[src/rtl/mem_port_arbiter_if.sv]
// Bundle of the IF port, DM port and shared memory port signals for mem_port_arbiter.
// The slave modport belongs to the arbiter. The master modport belongs to the core/memory side.
interface mem_port_arbiter_if #(
    parameter int ADDR_W = 32,
    parameter int DATA_W = 32
);
    logic                  i_if_req;
    logic [ADDR_W-1:0]     i_if_addr;
    logic                  o_if_valid;
    logic [DATA_W-1:0]     o_if_rdata;
    logic                  o_if_stall;
    logic                  i_flush;

    logic                  i_dm_req;
    logic                  i_dm_we;
    logic [ADDR_W-1:0]     i_dm_addr;
    logic [DATA_W-1:0]     i_dm_wdata;
    logic [DATA_W/8-1:0]   i_dm_be;
    logic                  o_dm_valid;
    logic [DATA_W-1:0]     o_dm_rdata;
    logic                  o_dm_stall;

    logic                  o_mem_req;
    logic                  o_mem_we;
    logic [ADDR_W-1:0]     o_mem_addr;
    logic [DATA_W-1:0]     o_mem_wdata;
    logic [DATA_W/8-1:0]   o_mem_be;
    logic                  i_mem_ready;
    logic                  i_mem_rvalid;
    logic [DATA_W-1:0]     i_mem_rdata;

    modport slave (
        input  i_if_req, i_if_addr, i_flush,
        input  i_dm_req, i_dm_we, i_dm_addr, i_dm_wdata, i_dm_be,
        input  i_mem_ready, i_mem_rvalid, i_mem_rdata,
        output o_if_valid, o_if_rdata, o_if_stall,
        output o_dm_valid, o_dm_rdata, o_dm_stall,
        output o_mem_req, o_mem_we, o_mem_addr, o_mem_wdata, o_mem_be
    );

    modport master (
        output i_if_req, i_if_addr, i_flush,
        output i_dm_req, i_dm_we, i_dm_addr, i_dm_wdata, i_dm_be,
        output i_mem_ready, i_mem_rvalid, i_mem_rdata,
        input  o_if_valid, o_if_rdata, o_if_stall,
        input  o_dm_valid, o_dm_rdata, o_dm_stall,
        input  o_mem_req, o_mem_we, o_mem_addr, o_mem_wdata, o_mem_be
    );
endinterface

[src/rtl/mem_port_arbiter.sv]
// Serialises IF fetches and DM accesses onto one single-port memory, one transaction at a time.
// Define ARB_FAIRNESS_EN to cap consecutive DM grants at MAX_DATA_STREAK while IF waits.
module mem_port_arbiter #(
    parameter int ADDR_W          = 32,
    parameter int DATA_W          = 32,
    parameter int MAX_DATA_STREAK = 4
) (
    input logic               i_clk,
    input logic               i_reset,
    mem_port_arbiter_if.slave bus
);
    localparam int BE_W = DATA_W / 8;

    typedef enum logic [1:0] {ST_IDLE, ST_REQ, ST_RESP} state_t;
    typedef enum logic {OWN_DM, OWN_IF} owner_t;

    state_t              state, state_next;
    owner_t              owner;
    logic                drop;
    logic                grant_dm, grant_if;
    logic                if_eligible;
    logic                resp_done;
    logic                mem_req_q, mem_we_q;
    logic [ADDR_W-1:0]   mem_addr_q;
    logic [DATA_W-1:0]   mem_wdata_q;
    logic [BE_W-1:0]     mem_be_q;

    if (MAX_DATA_STREAK < 1) begin : g_bad_streak
        $error("MAX_DATA_STREAK must be at least 1");
    end

`ifdef ARB_FAIRNESS_EN
    localparam int STREAK_W = $clog2(MAX_DATA_STREAK + 1);
    logic [STREAK_W-1:0] streak;
    logic                if_due;
    assign if_due = if_eligible && (streak == STREAK_W'(MAX_DATA_STREAK));
`endif

    assign if_eligible = bus.i_if_req && !bus.i_flush;

    always_comb begin
        state_next = state;
        grant_dm   = 1'b0;
        grant_if   = 1'b0;
        case (state)
            ST_IDLE: begin
`ifdef ARB_FAIRNESS_EN
                if (bus.i_dm_req && !if_due) grant_dm = 1'b1;
                else if (if_eligible)        grant_if = 1'b1;
`else
                if (bus.i_dm_req)     grant_dm = 1'b1;
                else if (if_eligible) grant_if = 1'b1;
`endif
                if (grant_dm || grant_if) state_next = ST_REQ;
            end
            ST_REQ:  if (bus.i_mem_ready)  state_next = ST_RESP;
            ST_RESP: if (bus.i_mem_rvalid) state_next = ST_IDLE;
            default: state_next = ST_IDLE;
        endcase
    end

    always_ff @(posedge i_clk or negedge i_reset) begin
        if (!i_reset) state <= ST_IDLE;
        else          state <= state_next;
    end

    // Request fields stay frozen from grant until the next grant; only o_mem_req drops on accept.
    always_ff @(posedge i_clk or negedge i_reset) begin
        if (!i_reset) begin
            owner       <= OWN_DM;
            drop        <= 1'b0;
            mem_req_q   <= 1'b0;
            mem_we_q    <= 1'b0;
            mem_addr_q  <= '0;
            mem_wdata_q <= '0;
            mem_be_q    <= '0;
        end else begin
            if (grant_dm) begin
                owner       <= OWN_DM;
                drop        <= 1'b0;
                mem_req_q   <= 1'b1;
                mem_we_q    <= bus.i_dm_we;
                mem_addr_q  <= bus.i_dm_addr;
                mem_wdata_q <= bus.i_dm_wdata;
                mem_be_q    <= bus.i_dm_be;
            end else if (grant_if) begin
                owner       <= OWN_IF;
                drop        <= 1'b0;
                mem_req_q   <= 1'b1;
                mem_we_q    <= 1'b0;
                mem_addr_q  <= bus.i_if_addr;
                mem_wdata_q <= '0;
                mem_be_q    <= '1;
            end
            if (state == ST_REQ && bus.i_mem_ready) mem_req_q <= 1'b0;
            if (state != ST_IDLE && owner == OWN_IF && bus.i_flush) drop <= 1'b1;
            if (resp_done) drop <= 1'b0;
        end
    end

`ifdef ARB_FAIRNESS_EN
    always_ff @(posedge i_clk or negedge i_reset) begin
        if (!i_reset)      streak <= '0;
        else if (grant_if) streak <= '0;
        else if (grant_dm) streak <= if_eligible ? streak + 1'b1 : '0;
    end
`endif

    // A flush arriving together with the response still discards it.
    assign resp_done      = (state == ST_RESP) && bus.i_mem_rvalid;
    assign bus.o_dm_valid = resp_done && (owner == OWN_DM);
    assign bus.o_if_valid = resp_done && (owner == OWN_IF) && !drop && !bus.i_flush;
    assign bus.o_if_rdata = bus.i_mem_rdata;
    assign bus.o_dm_rdata = bus.i_mem_rdata;
    assign bus.o_if_stall = bus.i_if_req && !bus.o_if_valid;
    assign bus.o_dm_stall = bus.i_dm_req && !bus.o_dm_valid;

    assign bus.o_mem_req   = mem_req_q;
    assign bus.o_mem_we    = mem_we_q;
    assign bus.o_mem_addr  = mem_addr_q;
    assign bus.o_mem_wdata = mem_wdata_q;
    assign bus.o_mem_be    = mem_be_q;
endmodule
[src/flat_wrapper.sv]
// flat-port wrapper written by rule: the top's interface ports become plain ports
module mem_port_arbiter_flat 
#(
    parameter int ADDR_W          = 32,
    parameter int DATA_W          = 32,
    parameter int MAX_DATA_STREAK = 4
)
  (i_clk, i_reset, bus_i_if_req, bus_i_if_addr, bus_i_flush, bus_i_dm_req, bus_i_dm_we, bus_i_dm_addr, bus_i_dm_wdata, bus_i_dm_be, bus_i_mem_ready, bus_i_mem_rvalid, bus_i_mem_rdata, bus_o_if_valid, bus_o_if_rdata, bus_o_if_stall, bus_o_dm_valid, bus_o_dm_rdata, bus_o_dm_stall, bus_o_mem_req, bus_o_mem_we, bus_o_mem_addr, bus_o_mem_wdata, bus_o_mem_be);
  mem_port_arbiter_if #(.ADDR_W(ADDR_W), .DATA_W(DATA_W)) bus_i ();
  input logic i_clk;
  input logic i_reset;
  input wire logic [$bits(bus_i.i_if_req)-1:0] bus_i_if_req;
  input wire logic [$bits(bus_i.i_if_addr)-1:0] bus_i_if_addr;
  input wire logic [$bits(bus_i.i_flush)-1:0] bus_i_flush;
  input wire logic [$bits(bus_i.i_dm_req)-1:0] bus_i_dm_req;
  input wire logic [$bits(bus_i.i_dm_we)-1:0] bus_i_dm_we;
  input wire logic [$bits(bus_i.i_dm_addr)-1:0] bus_i_dm_addr;
  input wire logic [$bits(bus_i.i_dm_wdata)-1:0] bus_i_dm_wdata;
  input wire logic [$bits(bus_i.i_dm_be)-1:0] bus_i_dm_be;
  input wire logic [$bits(bus_i.i_mem_ready)-1:0] bus_i_mem_ready;
  input wire logic [$bits(bus_i.i_mem_rvalid)-1:0] bus_i_mem_rvalid;
  input wire logic [$bits(bus_i.i_mem_rdata)-1:0] bus_i_mem_rdata;
  output wire logic [$bits(bus_i.o_if_valid)-1:0] bus_o_if_valid;
  output wire logic [$bits(bus_i.o_if_rdata)-1:0] bus_o_if_rdata;
  output wire logic [$bits(bus_i.o_if_stall)-1:0] bus_o_if_stall;
  output wire logic [$bits(bus_i.o_dm_valid)-1:0] bus_o_dm_valid;
  output wire logic [$bits(bus_i.o_dm_rdata)-1:0] bus_o_dm_rdata;
  output wire logic [$bits(bus_i.o_dm_stall)-1:0] bus_o_dm_stall;
  output wire logic [$bits(bus_i.o_mem_req)-1:0] bus_o_mem_req;
  output wire logic [$bits(bus_i.o_mem_we)-1:0] bus_o_mem_we;
  output wire logic [$bits(bus_i.o_mem_addr)-1:0] bus_o_mem_addr;
  output wire logic [$bits(bus_i.o_mem_wdata)-1:0] bus_o_mem_wdata;
  output wire logic [$bits(bus_i.o_mem_be)-1:0] bus_o_mem_be;
  assign bus_i.i_if_req = bus_i_if_req;
  assign bus_i.i_if_addr = bus_i_if_addr;
  assign bus_i.i_flush = bus_i_flush;
  assign bus_i.i_dm_req = bus_i_dm_req;
  assign bus_i.i_dm_we = bus_i_dm_we;
  assign bus_i.i_dm_addr = bus_i_dm_addr;
  assign bus_i.i_dm_wdata = bus_i_dm_wdata;
  assign bus_i.i_dm_be = bus_i_dm_be;
  assign bus_i.i_mem_ready = bus_i_mem_ready;
  assign bus_i.i_mem_rvalid = bus_i_mem_rvalid;
  assign bus_i.i_mem_rdata = bus_i_mem_rdata;
  assign bus_o_if_valid = bus_i.o_if_valid;
  assign bus_o_if_rdata = bus_i.o_if_rdata;
  assign bus_o_if_stall = bus_i.o_if_stall;
  assign bus_o_dm_valid = bus_i.o_dm_valid;
  assign bus_o_dm_rdata = bus_i.o_dm_rdata;
  assign bus_o_dm_stall = bus_i.o_dm_stall;
  assign bus_o_mem_req = bus_i.o_mem_req;
  assign bus_o_mem_we = bus_i.o_mem_we;
  assign bus_o_mem_addr = bus_i.o_mem_addr;
  assign bus_o_mem_wdata = bus_i.o_mem_wdata;
  assign bus_o_mem_be = bus_i.o_mem_be;
  mem_port_arbiter #(.ADDR_W(ADDR_W), .DATA_W(DATA_W), .MAX_DATA_STREAK(MAX_DATA_STREAK)) u_core (.i_clk(i_clk), .i_reset(i_reset), .bus(bus_i));
endmodule
[config.mk]
export PLATFORM = ihp-sg13g2
export DESIGN_NAME = mem_port_arbiter_flat
export DESIGN_NICKNAME = d
export VERILOG_FILES = /design/src/rtl/mem_port_arbiter_if.sv /design/src/rtl/mem_port_arbiter.sv /design/src/flat_wrapper.sv
export SDC_FILE = /design/constraint.sdc
export NUM_CORES = 1
export LEC_CHECK = 0
export BUFFER_PORTS_ARGS = -buffer_cell sg13g2_buf_2
export CORE_ASPECT_RATIO = 0.75
export CORE_UTILIZATION = 45
export CTS_CLUSTER_DIAMETER = 60
export DETAILED_ROUTE_END_ITERATION = 8
export MAX_ROUTING_LAYER = Metal4
export PLACE_DENSITY_LB_ADDON = 0.05
export SYNTH_ARGS = -nofsm -noshare
export SYNTH_HDL_FRONTEND = slang
export SYNTH_SLANG_ARGS = --single-unit
[constraint.sdc]
create_clock -name i_clk -period 2.27 [get_ports i_clk]
set_input_delay 0.227 -clock i_clk [delete_from_list [all_inputs] [get_ports i_clk]]
set_output_delay 0.227 -clock i_clk [all_outputs]
set_load 0.005 [all_outputs]
==> impl_metrics.csv <==
group,metric,value,unit
run_status,status,"finished with violations",
run_status,violations,"max-fanout violations",
timing,finClkSkew,0.00537,ns
layout,syn_to_final_growth,29.4,%
clock_network,htree_levels,4,
timing,fmax,0.696,GHz
timing,hold_viol_final,0,
drt,metal4_wirelength,243,um
die,die_w,176,um
place,dp_slack,0.789,ns
hold_path,hold_end,"u_core.bus.o_mem_wdata[18]$_DFFE_PN0P_",
setup_path,crit_required,2.42,ns
layout,finalNonFillerCells,600,
setup_path,r2r_end,"u_core.bus.o_mem_addr[27]$_DFFE_PN0P_",
hold_path,worst_hold_path_type,"in -> reg",
synthesis,yosysTopAreaCell,"dfrbpq_1",
die,die_y,141,um
synthesis,ys_seq_area_share,53.7,%
grt,grtUsagemetal4,0.350,%
clock_network,clk_path_buf_depth,2,
synthesis,synth_top_area_share,53.7,%
timing,maxSlewViolCount,0,
layout,drive_above_1_share,33.8,%
setup_path,critical_path_depth,6,
grt,grt_use_metal2,21.2,%
drt,drt_wl_total,16700,um
place,port_buffers,181,
synthesis,ys_warn_count,1,
clock_network,clock_sinks,74,
synthesis,syn-num-nets,577,
timing,rsz0062_at_grt,"false",
grt,grt-ovfl-total,0,
synthesis,netlist_top_cells_count,"106 x inv_1, 79 x buf_1, 74 x dfrbpq_1, 35 x o21ai_1",
timing,worst_slack,0.834,ns
drt,dr_wl_metal3,8140,um
clock_network,cts_tree,"built",
clock_network,clk_pin_slew_worst_paths,0.03,ns
drt,drc,0,
setup_path,slowest_stage,"dfrbpq_1",
drt,wl_per_cell,27.9,um
synthesis,synthTopCellsByArea,"dfrbpq_1 54%, inv_1 8.5%, buf_1 8.5%",
grt,grt_pass1_wl,25500,um
synthesis,syn_avg_cell_area,15.5,um^2
die,num_rows,27,
grt,antenna_found_initial,0,
power,ir_worst_vdd,0.00691,V
synthesis,synthFlopType,"dfrbpq_1",
grt,track_usage,12.6,%
die,tap_cells,0,
drt,metal2Wirelength,8370,um
setup_path,crit_arrival,1.59,ns
clock_network,cts_setup_buffers,0,
timing,whs,0.0938,ns
place,place.gp.congestion,0.681,
power,powerDensity,648,nW/um^2
place,dp_hpwl,13600,um
setup_path,reg2reg_depth,6,
setup_path,timing.critical_path.max_delay_family,"buffers and inverters",
die,dieArea,24900,um^2
place,dp.cells,577,
die,ios,278,
setup_path,crit_path_frequent_cell,"buf_1",
setup_path,endpoint_kind,"flip-flop",
synthesis,yosys_register_bits,74,
clock_network,clock_latency,0.29,ns
clock_network,cts_buffers,17,
setup_path,cp_cell_sequence,"or2_1 -> buf_1 -> nor2_2 -> buf_1 -> buf_1 -> a221oi_1",
die,core,14400,um^2
synthesis,yosys.cell_types.count,25,
grt,grt_util_metal3,15.4,%
synthesis,synth_area,6760,um^2
drt,routed_via_density,5.65,
timing,fin_crit_sh,63.3,%
timing,min_period,1.44,ns
setup_path,regToRegStartpoint,"u_core.state[0]$_DFFE_PN0P_",
timing,setup_viol,0,
clock_network,cts_resized,0,
power,leakage,412,nW
setup_path,crit_fanout,8,
grt,grt_pass1_vias,3847,
timing,tightest_slew,0.375,ns
grt,grt_busiest_layer,"Metal2",
drt,num_vias,3392,
setup_path,slowest_delay,0.24,ns
hold_path,hold_start,"bus_i_dm_wdata[18]",
drt,ant_nets,0,
synthesis,yosysMostFrequentCell,"inv_1",
setup_path,path_class,"reg -> reg",
drt,drtIter0Drc,114,
layout,antenna_cells,0,
setup_path,start_kind,"flip-flop",
layout,final_nets,736,
setup_path,crit_buf_inv,3,
timing,fanout_violations,1,
run,maxCapViolations,0,
setup_path,r2r_setup_slack,0.83,ns
hold_path,holdPathStages,3,
clock_network,hold_buffers,0,
timing,max_slew_margin,85.1,%
grt,grt_max_degree,17,
timing,tns,0,ns
synthesis,netlist_instances,437,
drt,drt_pass1_iterations,4,
clock_network,cts-root-buf,"buf_8",
die,start_util,46.9,%
power breakdown:
| group | internal (mW) | switching (mW) |
|---|---|---|
| Combinational | 0.642 | 0.725 |
| Clock | 1.06 | 0.450 |
| Sequential | 2.57 | 0.213 |
| Total | 4.27 | 1.39 |
layer usage:
layer   share of wire [%]  up-vias
Metal1                  -     1763
Metal2                 50     1568
Metal3                 49       61
Metal4                1.5        0
Metal5                  0        -
sequential cells by signal, indices dropped and copies added (netlist names):
| signal | cells |
|---|---|
| u_core.bus.o_mem_addr | 32 |
| u_core.bus.o_mem_be | 4 |
| u_core.bus.o_mem_req | 1 |
| u_core.bus.o_mem_wdata | 32 |
| u_core.bus.o_mem_we | 1 |
| u_core.drop | 1 |
| u_core.owner | 1 |
| u_core.state | 2 |
stage by stage:
step | power, mW | instance area, um^2 | util, %
floorplan | 3.51 | 6760 | -
global placement | 4.15 | 7960 | 55.2
detailed placement | 4.17 | 7960 | 55.2
CTS | 5.71 | 8740 | 60.7
global route | 5.96 | 8740 | 60.7
finish | 5.66 | 8740 | 60.7
worst min-delay path: stages:
cell and delay (ns):
buf_2 0.06, nand3_1 0.03, o21ai_1 0.04
kinds of logic after synthesis:
| group | Yosys count | share of synthesized area (%) |
|---|---|---|
| flops | 74 | 53.7 |
| buf+inv | 200 | 20.8 |
| simple gates | 86 | 12.5 |
| compound gates | 77 | 13.1 |
worst max path at each step:
stage / startpoint / to / slack [ns]
detailed placement: bus_i_flush / u_core.bus.o_mem_addr[27]$_DFFE_PN0P_ / 0.79
global placement: bus_i_if_req / u_core.bus.o_mem_addr[24]$_DFFE_PN0P_ / 0.87
global route: u_core.state[0]$_DFFE_PN0P_ / u_core.bus.o_mem_addr[27]$_DFFE_PN0P_ / 0.67
floorplan: u_core.state[0]$_DFFE_PN0P_ / u_core.bus.o_mem_addr[16]$_DFFE_PN0P_ / 1.38
finish: u_core.state[0]$_DFFE_PN0P_ / u_core.bus.o_mem_addr[27]$_DFFE_PN0P_ / 0.83
CTS: u_core.state[0]$_DFFE_PN0P_ / u_core.bus.o_mem_addr[27]$_DFFE_PN0P_ / 0.82
area by class of cell:
cell class                      count  area, um^2
Fill cell                         786        5660
Sequential cell                    74        3630
Timing Repair Buffer              233        2020
Multi-Input combinational cell    163        1730
Clock buffer                       17         749
Inverter                          107         584
Clock inverter                      6        32.7
cell usage in the layout, fill, tap and decap left out:
cell,n
buf_1,51
o21ai_1,35
buf_8,1
a22oi_1,1
inv_1,112
a21oi_2,1
and2_1,1
nor2b_1,2
nand2_1,1
nand3_1,33
nor2_1,3
a21oi_1,7
buf_2,182
nand3b_1,1
nand2b_1,2
or2_1,1
inv_2,1
buf_16,16
nor2_2,2
a221oi_1,32
dfrbpq_1,74
nand4_1,1
nor3_1,6
nor4_1,33
a21o_1,1
No activity file was read; power rests on OpenSTA's default activity.
